### config.mk
export PLATFORM = ihp-sg13g2
export DESIGN_NAME = imem_loader
export DESIGN_NICKNAME = d
export VERILOG_FILES = /design/src/rtl/imem_loader.sv
export SDC_FILE = /design/constraint.sdc
export NUM_CORES = 1
export LEC_CHECK = 0
export BUFFER_PORTS_ARGS = -buffer_cell sg13g2_buf_4
export CAP_MARGIN = 30
export CORE_ASPECT_RATIO = 0.8
export CORE_UTILIZATION = 44
export DETAILED_ROUTE_END_ITERATION = 8
export GPL_TIMING_DRIVEN = 0
export HOLD_SLACK_MARGIN = 0.03
export PLACE_DENSITY = 0.66
export SYNTH_ARGS = -nofsm -noshare
export SYNTH_HDL_FRONTEND = slang
export SYNTH_SLANG_ARGS = --single-unit
### constraint.sdc
create_clock -name clk -period 1.32 [get_ports clk]
set_clock_uncertainty 0.15 [all_clocks]
set_input_delay 0 -clock clk [delete_from_list [all_inputs] [get_ports clk]]
set_output_delay 0 -clock clk [all_outputs]
set_load 0.02 [all_outputs]
### src/rtl/imem_loader.sv
`default_nettype none
// ============================================================================
// Module : imem_loader
// Writes a length/checksum framed byte stream into the CPU instruction memory,
// holding the CPU in reset while loading. Define IMEM_LOADER_FILL_EN to pad
// unwritten words with FILL_WORD after a good short load.
// Rev    : 1.0
// ============================================================================
module imem_loader #(
  parameter int              ADDR_W    = 4,
  parameter int              DATA_W    = 8,
  parameter int              DEPTH     = 16,
  parameter logic [DATA_W-1:0] FILL_WORD = 8'hB0
) (
  input  logic              clk,
  input  logic              reset,
  input  logic              load_start,
  input  logic              in_valid,
  input  logic [7:0]        in_data,
  output logic              in_ready,
  output logic              mem_we,
  output logic [ADDR_W-1:0] mem_addr,
  output logic [DATA_W-1:0] mem_wdata,
  output logic              cpu_hold,
  output logic              load_done,
  output logic              load_error
);

  typedef enum logic [2:0] {
    IDLE = 3'd0,
    LEN  = 3'd1,
    DATA = 3'd2,
    CSUM = 3'd3,
    FILL = 3'd4,
    DONE = 3'd5,
    ERR  = 3'd6
  } state_t;

  localparam logic [5:0]        c_depth = 6'(DEPTH);
  localparam logic [ADDR_W-1:0] c_last  = ADDR_W'(DEPTH - 1);

  state_t              r_state, w_state_next;
  logic [7:0]          r_csum, w_csum_next;
  logic [ADDR_W-1:0]   r_addr, w_addr_next;
  logic [4:0]          r_rem, w_rem_next;
  logic                r_mem_we, w_we_next;
  logic [ADDR_W-1:0]   r_mem_addr, w_waddr_next;
  logic [DATA_W-1:0]   r_mem_wdata, w_wdata_next;
  logic                w_in_ready;
  logic                w_xfer;
  logic [4:0]          w_len;
  logic                w_len_ok;

  assign w_in_ready = (r_state == LEN) || (r_state == DATA) || (r_state == CSUM);
  assign w_xfer     = in_valid && w_in_ready;
  assign w_len      = in_data[4:0];
  assign w_len_ok   = (w_len != 5'd0) && ({1'b0, w_len} <= c_depth);

`ifndef IMEM_LOADER_FILL_EN
  logic w_unused_fill;
  assign w_unused_fill = ^FILL_WORD;
`endif

  always_ff @(posedge clk or posedge reset) begin
    if (reset) begin
      r_state     <= IDLE;
      r_csum      <= '0;
      r_addr      <= '0;
      r_rem       <= '0;
      r_mem_we    <= 1'b0;
      r_mem_addr  <= '0;
      r_mem_wdata <= '0;
    end else begin
      r_state     <= w_state_next;
      r_csum      <= w_csum_next;
      r_addr      <= w_addr_next;
      r_rem       <= w_rem_next;
      r_mem_we    <= w_we_next;
      r_mem_addr  <= w_waddr_next;
      r_mem_wdata <= w_wdata_next;
    end
  end

  always_comb begin
    w_state_next = r_state;
    w_csum_next  = r_csum;
    w_addr_next  = r_addr;
    w_rem_next   = r_rem;
    w_we_next    = 1'b0;
    w_waddr_next = r_mem_addr;
    w_wdata_next = r_mem_wdata;

    case (r_state)
      IDLE, DONE, ERR: begin
        if (load_start) begin
          w_state_next = LEN;
          w_csum_next  = '0;
          w_addr_next  = '0;
          w_rem_next   = '0;
        end else if (r_state == DONE) begin
          w_state_next = IDLE;
        end
      end
      LEN: begin
        if (w_xfer) begin
          if (w_len_ok) begin
            w_csum_next  = r_csum ^ in_data;
            w_rem_next   = w_len;
            w_state_next = DATA;
          end else begin
            w_state_next = ERR;
          end
        end
      end
      DATA: begin
        if (w_xfer) begin
          w_we_next    = 1'b1;
          w_waddr_next = r_addr;
          w_wdata_next = DATA_W'(in_data);
          w_csum_next  = r_csum ^ in_data;
          w_addr_next  = r_addr + ADDR_W'(1);
          w_rem_next   = r_rem - 5'd1;
          if (r_rem == 5'd1)
            w_state_next = CSUM;
        end
      end
      CSUM: begin
        if (w_xfer) begin
          if (in_data == r_csum) begin
`ifdef IMEM_LOADER_FILL_EN
            // A full-depth load wraps the address back to 0; nothing to pad.
            w_state_next = (r_addr != '0) ? FILL : DONE;
`else
            w_state_next = DONE;
`endif
          end else begin
            w_state_next = ERR;
          end
        end
      end
`ifdef IMEM_LOADER_FILL_EN
      FILL: begin
        w_we_next    = 1'b1;
        w_waddr_next = r_addr;
        w_wdata_next = FILL_WORD;
        w_addr_next  = r_addr + ADDR_W'(1);
        if (r_addr == c_last)
          w_state_next = DONE;
      end
`endif
      default: w_state_next = IDLE;
    endcase
  end

  assign in_ready   = w_in_ready;
  assign mem_we     = r_mem_we;
  assign mem_addr   = r_mem_addr;
  assign mem_wdata  = r_mem_wdata;
  // The CPU stays held through ERR because memory may already be partly overwritten.
  assign cpu_hold   = (r_state != IDLE) && (r_state != DONE);
  assign load_done  = (r_state == DONE);
  assign load_error = (r_state == ERR);

endmodule
`default_nettype wire

### ihp-sg13g2_excerpts/config.mk
# Excerpt of ihp-sg13g2/config.mk
# A value set with ?= is a default, which the design's own settings replace.
export DONT_USE_CELLS += \
sg13g2_lgcp_1 \
sg13g2_sighold \
sg13g2_slgcp_1 \
sg13g2_dfrbp_2
export IO_PLACER_V ?= Metal2
export IO_PLACER_H ?= Metal3
export MIN_ROUTING_LAYER    ?= Metal2
export MAX_ROUTING_LAYER    ?= Metal5
### ihp-sg13g2_excerpts/tech.lef
# Excerpt of ihp-sg13g2/lef/sg13g2_tech.lef
LAYER Metal2
  TYPE ROUTING ;
  DIRECTION VERTICAL ;
  PITCH 0.48 ;
  WIDTH 0.20 ;
END Metal2
LAYER Metal3
  TYPE ROUTING ;
  DIRECTION HORIZONTAL ;
  PITCH 0.42 ;
  WIDTH 0.20 ;
END Metal3
LAYER Metal4
  TYPE ROUTING ;
  DIRECTION VERTICAL ;
  PITCH 0.48 ;
  WIDTH 0.20 ;
END Metal4
LAYER Metal5
  TYPE ROUTING ;
  DIRECTION HORIZONTAL ;
  PITCH 0.42 ;
  WIDTH 0.20 ;
END Metal5
# Excerpt of ihp-sg13g2/lef/sg13g2_stdcell.lef
SITE CoreSite
  CLASS CORE ;
  SIZE 0.48 BY 3.78 ;
END CoreSite
### ihp-sg13g2_excerpts/setRC.tcl
# Excerpt of ihp-sg13g2/setRC.tcl
# kohm/um and pF/um, for estimates until the routed wires are extracted.
set_layer_rc -layer Metal2 -resistance 2.53519E-03 -capacitance 1.69121E-04
set_layer_rc -layer Metal3 -resistance 1.54329E-03 -capacitance 1.82832E-04
set_layer_rc -layer Metal4 -resistance 6.31424E-04 -capacitance 1.66454E-04
set_layer_rc -layer Metal5 -resistance 6.84051E-04 -capacitance 8.57431E-05
set_wire_rc -signal -resistance 2.07259E-03 -capacitance 1.73072E-04
set_wire_rc -clock -resistance 2.48603E-03 -capacitance 1.44812E-04
### ihp-sg13g2_excerpts/cells.lib
/* An excerpt, not the whole library; the values are those that the flow read. It holds, for a
   selection of cell families, the type with the most total area after synthesis of run 1. Some
   cells of the worst setup path after layout of run 1 are included. Some of that path's arcs have
   their delay table, in full. Further tables are examples, with their first few index points only.
   Everything else is left out. */
/* ihp-sg13g2/lib/sg13g2_stdcell_typ_1p20V_25C.lib */
library (sg13g2_stdcell_typ_1p20V_25C) {
  delay_model : table_lookup;
  capacitive_load_unit (1,pf);
  leakage_power_unit : "1pW";
  time_unit : "1ns";
  voltage_unit : "1V";
  input_threshold_pct_fall : 50;
  input_threshold_pct_rise : 50;
  nom_temperature : 25;
  nom_voltage : 1.2;
  output_threshold_pct_fall : 50;
  output_threshold_pct_rise : 50;
  slew_lower_threshold_pct_fall : 20;
  slew_lower_threshold_pct_rise : 20;
  slew_upper_threshold_pct_fall : 80;
  slew_upper_threshold_pct_rise : 80;
  operating_conditions (sg13g2_stdcell_typ_1p20V_25C) {
    process : 1;
    temperature : 25;
    voltage : 1.2;
  }
  power_lut_template (POWER_7x7ds1) {
    variable_1 : input_transition_time;
    variable_2 : total_output_net_capacitance;
  }
  lu_table_template (TIMING_DELAY_7x7ds1) {
    variable_1 : input_net_transition;
    variable_2 : total_output_net_capacitance;
  }
  power_lut_template (passive_POWER_7x1ds1) {
    variable_1 : input_transition_time;
  }
  cell (sg13g2_buf_8) {
    area : 23.5872;
    pin (X) {
      direction : "output";
      function : "A";
      max_capacitance : 2.4;
      timing () {
        related_pin : "A";
        timing_sense : positive_unate;
        timing_type : combinational;
        cell_rise (TIMING_DELAY_7x7ds1) {
          index_1 ("0.0186, 0.0966, 0.174, 0.3294, 0.6408, 1.263, 2.5074");
          index_2 ("0.001, 0.1872, 0.312, 0.5184, 0.864, 1.44, 2.4");
          values ( \
            "0.0558704, 0.128711, 0.172578, 0.244419, 0.365035, 0.565099, 0.898737", \
            "0.0936785, 0.167695, 0.211413, 0.283443, 0.403843, 0.604508, 0.938082", \
            "0.118276, 0.194256, 0.23788, 0.309986, 0.430223, 0.630608, 0.964049", \
            "0.153844, 0.234287, 0.277558, 0.348997, 0.468887, 0.668695, 1.00243", \
            "0.202884, 0.292883, 0.335451, 0.406911, 0.526009, 0.725633, 1.05896", \
            "0.269509, 0.377137, 0.419155, 0.489546, 0.608051, 0.806617, 1.13888", \
            "0.359444, 0.487487, 0.536873, 0.606497, 0.725066, 0.923544, 1.25452" \
          );
        }
      }
    }
    pin (A) {
      direction : "input";
      capacitance : 0.00856578;
      rise_capacitance : 0.00870885;
      fall_capacitance : 0.00842272;
    }
  }
  cell (sg13g2_dfrbpq_1) {
    area : 48.9888;
    cell_leakage_power : 510.516;
    pin (Q) {
      direction : "output";
      function : "IQ";
      max_capacitance : 0.3;
    }
    pin (CLK) {
      direction : "input";
      capacitance : 0.00276968;
      rise_capacitance : 0.00296935;
      fall_capacitance : 0.00253673;
      internal_power () {
        rise_power (passive_POWER_7x1ds1) {
          index_1 ("0.0186, 0.0966");
          values ( \
            "0.0110468, 0.0106605" \
          );
        }
      }
    }
    pin (D) {
      direction : "input";
      capacitance : 0.00141962;
      rise_capacitance : 0.00140953;
      fall_capacitance : 0.00142972;
    }
    pin (RESET_B) {
      direction : "input";
      capacitance : 0.00508666;
      rise_capacitance : 0.00509659;
      fall_capacitance : 0.00507838;
    }
    ff (IQ,IQN) {
      clear : "RESET_B'";
      clocked_on : "CLK";
      next_state : "D";
    }
  }
  cell (sg13g2_dfrbpq_2) {
    area : 50.8032;
    pin (Q) {
      direction : "output";
      function : "IQ";
      max_capacitance : 0.6;
      timing () {
        related_pin : "CLK";
        timing_sense : non_unate;
        timing_type : rising_edge;
        cell_rise (TIMING_DELAY_7x7ds1) {
          index_1 ("0.0186, 0.0966, 0.174, 0.3294, 0.6408, 1.263, 2.5074");
          index_2 ("0.001, 0.0468, 0.078, 0.1296, 0.216, 0.36, 0.6");
          values ( \
            "0.167479, 0.239245, 0.282804, 0.354412, 0.474129, 0.673521, 1.006", \
            "0.205028, 0.276785, 0.320311, 0.392013, 0.511729, 0.711206, 1.04357", \
            "0.230715, 0.302456, 0.345941, 0.417511, 0.537241, 0.736556, 1.0695", \
            "0.269105, 0.340814, 0.384362, 0.455974, 0.575667, 0.774967, 1.10725", \
            "0.3243, 0.396061, 0.439583, 0.511148, 0.630938, 0.830225, 1.16242", \
            "0.400433, 0.47233, 0.515871, 0.587529, 0.707205, 0.906748, 1.23883", \
            "0.502744, 0.575123, 0.618683, 0.690349, 0.810033, 1.00941, 1.34157" \
          );
        }
      }
    }
    pin (CLK) {
      direction : "input";
      capacitance : 0.00277906;
      rise_capacitance : 0.00297907;
      fall_capacitance : 0.00254571;
    }
    pin (D) {
      direction : "input";
      capacitance : 0.00142328;
      rise_capacitance : 0.00141333;
      fall_capacitance : 0.00143324;
    }
    pin (RESET_B) {
      direction : "input";
      capacitance : 0.00513072;
      rise_capacitance : 0.00514108;
      fall_capacitance : 0.00512209;
    }
    ff (IQ,IQN) {
      clear : "RESET_B'";
      clocked_on : "CLK";
      next_state : "D";
    }
  }
  cell (sg13g2_mux2_1) {
    area : 18.144;
    cell_leakage_power : 246.339;
    pin (X) {
      direction : "output";
      function : "(!S*A0)+(S*A1)";
      max_capacitance : 0.3;
    }
    pin (A0) {
      direction : "input";
      capacitance : 0.00278055;
      rise_capacitance : 0.00282301;
      fall_capacitance : 0.00273808;
    }
    pin (A1) {
      direction : "input";
      capacitance : 0.00288461;
      rise_capacitance : 0.0029269;
      fall_capacitance : 0.00284232;
    }
    pin (S) {
      direction : "input";
      capacitance : 0.00505031;
      rise_capacitance : 0.00509659;
      fall_capacitance : 0.00500403;
    }
  }
  cell (sg13g2_nor2_1) {
    area : 7.2576;
    cell_leakage_power : 82.9235;
    pin (Y) {
      direction : "output";
      function : "!(A+B)";
      max_capacitance : 0.3;
    }
    pin (A) {
      direction : "input";
      capacitance : 0.00304068;
      rise_capacitance : 0.00301218;
      fall_capacitance : 0.00306918;
    }
    pin (B) {
      direction : "input";
      capacitance : 0.00291906;
      rise_capacitance : 0.00299277;
      fall_capacitance : 0.00284534;
    }
  }
  cell (sg13g2_o21ai_1) {
    area : 9.072;
    cell_leakage_power : 126.64;
    pin (Y) {
      direction : "output";
      function : "!((A1+A2)*B1)";
      max_capacitance : 0.3;
      internal_power () {
        related_pin : "B1";
        rise_power (POWER_7x7ds1) {
          index_1 ("0.0186, 0.0966");
          index_2 ("0.001, 0.0234");
          values ( \
            "0.00172614, 0.00224959", \
            "0.00156982, 0.00200902" \
          );
        }
      }
    }
    pin (A1) {
      direction : "input";
      capacitance : 0.00337155;
      rise_capacitance : 0.00346418;
      fall_capacitance : 0.00327892;
    }
    pin (A2) {
      direction : "input";
      capacitance : 0.0033406;
      rise_capacitance : 0.00352754;
      fall_capacitance : 0.00315366;
    }
    pin (B1) {
      direction : "input";
      capacitance : 0.00320963;
      rise_capacitance : 0.00329962;
      fall_capacitance : 0.00311964;
    }
  }
  cell (sg13g2_xnor2_1) {
    area : 14.5152;
    cell_leakage_power : 194.767;
    pin (Y) {
      direction : "output";
      function : "!(A^B)";
      max_capacitance : 0.3;
    }
    pin (A) {
      direction : "input";
      capacitance : 0.00562179;
      rise_capacitance : 0.00565498;
      fall_capacitance : 0.0055886;
    }
    pin (B) {
      direction : "input";
      capacitance : 0.00508831;
      rise_capacitance : 0.00510961;
      fall_capacitance : 0.00506701;
    }
  }
}
[The excerpt's cells in the synthesized netlist of run 1]
Instances and area
  dfrbpq_1: count 33, area of all instances 1616.6 um^2
  o21ai_1: count 34, area of all instances 308.4 um^2
  mux2_1: count 13, area of all instances 235.9 um^2
  nor2_1: count 20, area of all instances 145.2 um^2
  xnor2_1: count 7, area of all instances 101.6 um^2
  buf_8: count 2, area of all instances 47.2 um^2
  types not in the excerpt (25): count 74, area of all instances 729.1 um^2
  total: count 183, area of all instances 3184.0 um^2

[Worst setup path after layout of run 1, arc by arc]
Extracted parasitics: loads include the wires, and delays are computed at the effective capacitance, not at the whole load.
Launch
  path type: reg-to-reg
  clock arrival at the launching flip-flop: 0.2312 ns
Arcs
  dfrbpq_2: arc CLK->Q, edges rise->rise, wire delay to the input 0.0000 ns, input slew 0.0424 ns, fanout 2, load 0.0162 pF, cell delay 0.2026 ns
  buf_8: arc A->X, edges rise->rise, wire delay to the input 0.0003 ns, input slew 0.0458 ns, fanout 2, load 0.0226 pF, cell delay 0.0775 ns
  buf_16: arc A->X, edges rise->rise, wire delay to the input 0.0003 ns, input slew 0.0255 ns, fanout 4, load 0.0221 pF, cell delay 0.0634 ns
  nor2b_2: arc B_N->Y, edges rise->rise, wire delay to the input 0.0003 ns, input slew 0.0197 ns, fanout 2, load 0.0062 pF, cell delay 0.0944 ns
  and3_2: arc C->X, edges rise->rise, wire delay to the input 0.0000 ns, input slew 0.0538 ns, fanout 2, load 0.0074 pF, cell delay 0.1509 ns
  a221oi_1: arc B1->Y, edges rise->fall, wire delay to the input 0.0001 ns, input slew 0.0425 ns, fanout 1, load 0.0061 pF, cell delay 0.0775 ns
  buf_4: arc A->X, edges fall->fall, wire delay to the input 0.0001 ns, input slew 0.0857 ns, fanout 2, load 0.0200 pF, cell delay 0.1079 ns
  buf_8: arc A->X, edges fall->fall, wire delay to the input 0.0004 ns, input slew 0.0313 ns, fanout 2, load 0.0264 pF, cell delay 0.0779 ns
  buf_16: arc A->X, edges fall->fall, wire delay to the input 0.0005 ns, input slew 0.0253 ns, fanout 8, load 0.0410 pF, cell delay 0.0733 ns
  o21ai_1: arc A1->Y, edges fall->rise, wire delay to the input 0.0008 ns, input slew 0.0235 ns, fanout 1, load 0.0076 pF, cell delay 0.1149 ns
  o21ai_1: arc B1->Y, edges rise->fall, wire delay to the input 0.0001 ns, input slew 0.1126 ns, fanout 1, load 0.0061 pF, cell delay 0.0805 ns
End of the path
  data arrival time: 1.3550 ns
  required time: 1.2764 ns
  setup slack: -0.0786 ns

==> results.cfg, run 1 <==
[place]
place_ws_ns = -0.4107
io_buffers = 28
placed_cell_area_sq_um = 3671
dp.final_hpwl_mm = 4.856
place_inst = 222
place_congestion = 0.4800

[timing]
hold_viol = 0
period_share_pct = 106.0
worstMarginPinSlew_ns = 0.3811
fmax_mhz = 715.0
slew_viol_final = 0
rsz0062_at_grt = true
fin_ws_ns = -0.07859
holdWs_ns = 0.06590
finalWorstPathRequiredPeriod_ns = 1.399
drv_fanout = 0
relSlewSlack_pct = 84.80
finalSetupViolations = 16

[drt]
drt_iter0_markers = 125
drt_drc_violations_left = 0
viasPerCell = 6.200
wire_per_inst_microns = 26.49
first_pass_iters = 4
ant_nets = 0
wl_mm = 7.020
vias = 1643

[min_path]
hold_path.class = in -> reg

[setup_path]
path_max_fanout = 8
cp.required_ns = 1.28
critPathArrivalTime_ns = 1.35
endpoint_kind = flip-flop
critPathLaunchType = flip-flop
critical_path_class = reg -> reg

[die]
core_area_sq_um = 6791
ios = 29
die_w_microns = 130.1
die_area_sq_um = 14450
core.rowCount = 19
die_h_microns = 111.1
initial_core_util_pct = 46.89
tap_cells = 0

[global_route]
grt_max_degree = 9
antenna_found_initial = 0
grt_pass1_wl_mm = 11.17
first_global_vias = 1712
grtUsageTotal_pct = 7.123
grt_overflow = 0

[cells_and_area]
final_area_sq_um = 4251
stdcell_count = 265
seqCellArea_sq_um = 1620
num-fill-cells = 347
multiInputGateArea_sq_um = 1442
layout.nets = 272
antenna_cells = 0
layout-area-overhead-vs-synth_pct = 33.50
drive_gt1_share_pct = 21.89
utilization_pct = 62.60

[yosys]
synth_common_cells = o21ai_1 (34), dfrbpq_1 (33), nor2_1 (20)
yosys-top-cells-area = dfrbpq_1 (51%), o21ai_1 (9.7%), mux2_1 (7.4%)
synth_top_cell_by_area = dfrbpq_1
netlist_area_sq_um = 3184
yosysSeqAreaShare_pct = 50.77
synth_top_area_share_pct = 50.77
yosysMostFrequentCell = o21ai_1
ys_types = 31
synth_seq_cells = 33
synth_area_per_cell_sq_um = 17.40
postSynthCellCount = 183
synthFlopType = dfrbpq_1
syn-num-nets = 195
synth_warnings = 1

[clock_tree]
clk_latency_ns = 0.23
h-tree-depth = 3
path_clk_slew_ns = 0.04
cts.sinks = 33
clock_path_buffers = 2
cts_tree = built
root_buffer = buf_4
cts_buffers = 9

[status]
status = complete, but fails checks
failed_checks = setup timing

[power_and_ir_drop]
powerDensity_nw_per_um2 = 1145
ir_worst_vdd_v = 0.007895
p_leak_uw = 0.1911

[flow_run]
max_cap_viol_count = 0
## metrics by stage
stage / TNS [ns] / total power, uW
2_1_floorplan: 0 / 3397
3_3_place_gp: -0.4448 / 3945
3_5_place_dp: -4.549 / 4054
4_1_cts: -0.3472 / 4821
5_1_grt: -2.253 / 5161
6_report: -0.6526 / 4869
## placed cells by master, fill, tap and decap left out, drive strengths merged, types with 3 or more instances in the layout
cell type / instances
a22oi: 7
xnor2: 7
nand2: 7
nor3: 3
nor2: 20
mux2: 13
nand4: 5
nand3b: 3
a21oi: 4
nor2b: 5
inv: 13
nand2b: 11
dlygate4sd3: 11
dfrbpq: 33
o21ai: 34
buf: 71
and2: 7
a221oi: 3
## timing repair
action                                  CTS  global route
gates resized for setup                  16             3
hold endpoints to repair                 28             0
setup buffers                            15             2
endpoints found under the setup margin   25            24
cloned                                    0             0
pin swaps                                 9             5
hold buffers                             11             0
## critical path, stage by stage, from the launching register on
cell and delay, ns:
dfrbpq_2 0.20, buf_8 0.08, buf_16 0.06, nor2b_2 0.09, and3_2 0.15, a221oi_1 0.08
buf_4 0.11, buf_8 0.08, buf_16 0.07, o21ai_1 0.11, o21ai_1 0.08
## area by class of cell
class / instances / area share [%]
buffer: 6 / 2.006
clock buffer: 9 / 3.073
clock inverter: 7 / 0.8963
inverter: 6 / 0.9390
multi-input combinational: 137 / 33.93
sequential: 33 / 38.11
timing repair buffer: 67 / 21.04
## where the power goes
part / internal (uW) / total [uW] / switching, uW
logic: 1090 / 2150 / 1050
registers: 1970 / 2200 / 223
clock network: 265 / 526 / 260
## cell families after synthesis
kind of cell	after synthesis	share of synthesized area, %
AND/OR/NAND/NOR	67	19.03
AO/OA/AOI/OAI	49	14.98
flip-flops	33	50.77
multiplexers	13	7.408
buffers and inverters	13	4.160
XOR/XNOR	8	3.647
## path summary, 6_finish.rpt
check	start	to	slack, ns	depth (start not counted)
worst max-delay path	r_state[0]	r_rem[3]	-0.08	10
worst min-delay path	in_data[2]	r_state[0]	0.07	6
worst max register to register	r_state[0]	r_rem[3]	-0.08	10
worst min register to register	r_addr[3]	r_addr[3]	0.15	1
max in group asynchronous	reset	mem_we	0.63	5
min in group asynchronous	reset	r_csum[7]	0.16	4
## metal layers
layer | up-vias | part of all wire (%) | track usage [%] | wire, microns
Metal3 | 50 | 43 | 11.19 | 3040
Metal2 | 757 | 53 | 17.99 | 3702
Metal1 | 836 | - | - | -
Metal5 | - | 0 | 0 | 0
Metal4 | 0 | 3.9 | 0.3324 | 276
## sequential cells by signal (all words and copies together) (netlist names)
name,flops
mem_addr,4
mem_wdata,8
mem_we,1
r_addr,4
r_csum,8
r_rem,5
r_state,3
No activity file was read; power rests on OpenSTA's default activity.
==> run 2, diff against run 1 <==
--- a/config.mk
+++ b/config.mk
@@ -8,11 +8,11 @@
 export BUFFER_PORTS_ARGS = -buffer_cell sg13g2_buf_4
 export CAP_MARGIN = 30
 export CORE_ASPECT_RATIO = 0.8
-export CORE_UTILIZATION = 44
+export CORE_UTILIZATION = 40
 export DETAILED_ROUTE_END_ITERATION = 8
 export GPL_TIMING_DRIVEN = 0
 export HOLD_SLACK_MARGIN = 0.03
-export PLACE_DENSITY = 0.66
+export PLACE_DENSITY = 0.61
 export SYNTH_ARGS = -nofsm -noshare
 export SYNTH_HDL_FRONTEND = slang
 export SYNTH_SLANG_ARGS = --single-unit
==> run 2 against run 1 <==
Highest routed layer unchanged. Design area increased by 0.43%. Critical path depth increased by 1. Die area increased by 7.0%. Critical path type unchanged. Sequential share of layout area decreased by 0.16 points. Via count increased by 1.0%. Register-to-register slack about the same. Maximum frequency decreased by 0.57%. Utilization decreased by 5.8 points. Power increased by 0.47%. Clock-buffer cell count unchanged. The flow still finishes with violations (setup timing). Wire length increased by 0.16%.
==> results.cfg, run 2 (synthesis results as in run 1) <==
[status]
status = complete, but fails checks
failed_checks = setup timing

[clock_tree]
clk_latency_ns = 0.23
cts.sinks = 33
cts_tree = built
clock_path_buffers = 2
h-tree-depth = 3
path_clk_slew_ns = 0.04
root_buffer = buf_4
cts_buffers = 9

[drt]
viasPerCell = 6.217
first_pass_iters = 4
drt_drc_violations_left = 0
wire_per_inst_microns = 26.33
drt-metal2-wl_mm = 3.730
wl_metal4_microns = 166
ant_nets = 0
route.metal3.wl_mm = 3.134
drt_iter0_markers = 97
wl_mm = 7.031
vias = 1660

[place]
io_buffers = 28
place_congestion = 0.4796
place_ws_ns = -0.3803
dp.final_hpwl_mm = 4.816
place_inst = 222

[timing]
fin_ws_ns = -0.08666
finalSetupViolations = 8
period_share_pct = 106.6
relSlewSlack_pct = 89.11
drv_fanout = 0
rsz0062_at_grt = true
finalWorstPathRequiredPeriod_ns = 1.407
worstMarginPinSlew_ns = 0.2730
slew_viol_final = 0
hold_viol = 0
fmax_mhz = 710.9
holdWs_ns = 0.07748

[global_route]
antenna_found_initial = 0
grt_max_degree = 9
grt_pass1_wl_mm = 11.14
first_global_vias = 1661
grtUsageTotal_pct = 6.685
grt_overflow = 0

[cells_and_area]
drive_gt1_share_pct = 20.97
seqCellArea_sq_um = 1620
stdcell_count = 267
final_cell_mix = buf_4 (37), o21ai_1 (34), dfrbpq_1 (31), buf_1 (28), nor2_1 (20)
multiInputGateArea_sq_um = 1442
num-fill-cells = 395
layout_commonest_cell = buf_4
layout-area-overhead-vs-synth_pct = 34.07
layout.nets = 274
antenna_cells = 0

[die]
die_w_microns = 134.8
initial_core_util_pct = 42.39
ios = 29
core.rowCount = 20
core_area_sq_um = 7512
tap_cells = 0
die_h_microns = 114.8
die_area_sq_um = 15470

[setup_path]
critPathLaunchType = flip-flop
path_max_fanout = 8
critical_path_class = reg -> reg
critPathArrivalTime_ns = 1.37
cp.required_ns = 1.28
worstSetupStartpoint = r_state[0]
path_cells = buf_8 > buf_16 > nor2b_2 > and3_2 > a221oi_1 > buf_4 > buf_8 > buf_16 > buf_1 > o21ai_1 > o21ai_1
r2r_start = r_state[0]
endpoint_kind = flip-flop
cp_slowest_cell = dfrbpq_2
reg2reg_slack_ns = -0.09
cp_slowest_stage_delay_ns = 0.20

[min_path]
hold_path.class = in -> reg
min_from = in_data[2]

[power_and_ir_drop]
ir_worst_vdd_v = 0.01260
p_leak_uw = 0.2364
powerDensity_nw_per_um2 = 1146

[flow_run]
max_cap_viol_count = 0
==> run 2: cell count changes in the layout (fill, tap and decap cells not counted), sizes merged <==
cell         before  now
buf              71   74
dlygate4sd3      11    9
dlygate4sd2       0    1
==> run 2: final cells by class <==
type                       instances  share of cell area, %
buffer                             5                  1.785
clock buffer                       9                  3.060
clock inverter                     7                 0.8925
inverter                           6                 0.9350
multi-input combinational        137                  33.79
sequential                        33                  37.95
timing repair buffer              70                  21.59
==> run 2: where the power goes <==
| part | switching, uW | internal [uW] |
|---|---|---|
| clock network | 265 | 266 |
| registers | 224 | 1970 |
| logic | 1040 | 1120 |
==> run 2: worst max-delay path, delay by kind of cell (launching register included) <==
kind	cells	cell delay [ns]
buffers and inverters	6	0.46
AOI/OAI and AO/OA	3	0.21
DFF	1	0.20
and+or+nand+nor	2	0.26
==> run 2: layer usage <==
layer / GRT usage (%) / up-vias / share of wire [%]
Metal1: - / 837 / -
Metal2: 17.42 / 776 / 53
Metal3: 10.20 / 47 / 45
Metal4: 0.09416 / 0 / 2.4
Metal5: 0 / - / 0
==> run 2: path summary, 6_finish.rpt <==
| kind | end | cells past startpoint |
|---|---|---|
| setup / recovery | r_csum[7] | 11 |
| hold / removal | r_state[0] | 6 |
| setup reg to reg | r_csum[7] | 11 |
| hold reg to reg | r_addr[3] | 1 |
| max in group asynchronous | r_addr[0] | 5 |
| min in group asynchronous | r_csum[5] | 4 |
==> run 2: what timing repair did <==
| item | CTS | global route |
|---|---|---|
| pin swaps | 10 | 9 |
| hold buffers | 10 | 0 |
| resized for setup | 15 | 7 |
| endpoints found under the hold margin | 27 | 0 |
| setup buffers | 16 | 8 |
| setup endpoints to repair | 26 | 24 |
==> run 2: through the flow <==
step	instance area [sq um]	TNS [ns]	total power (uW)	utilization, %
6_report	4269	-0.3526	4892	56.84
4_1_cts	4204	-0.2200	4818	55.97
3_5_place_dp	3671	-5.813	4045	48.86
5_1_grt	4269	-2.218	5181	56.84
2_1_floorplan	3184	0	3397	-
3_3_place_gp	3591	-0.4721	3954	47.80
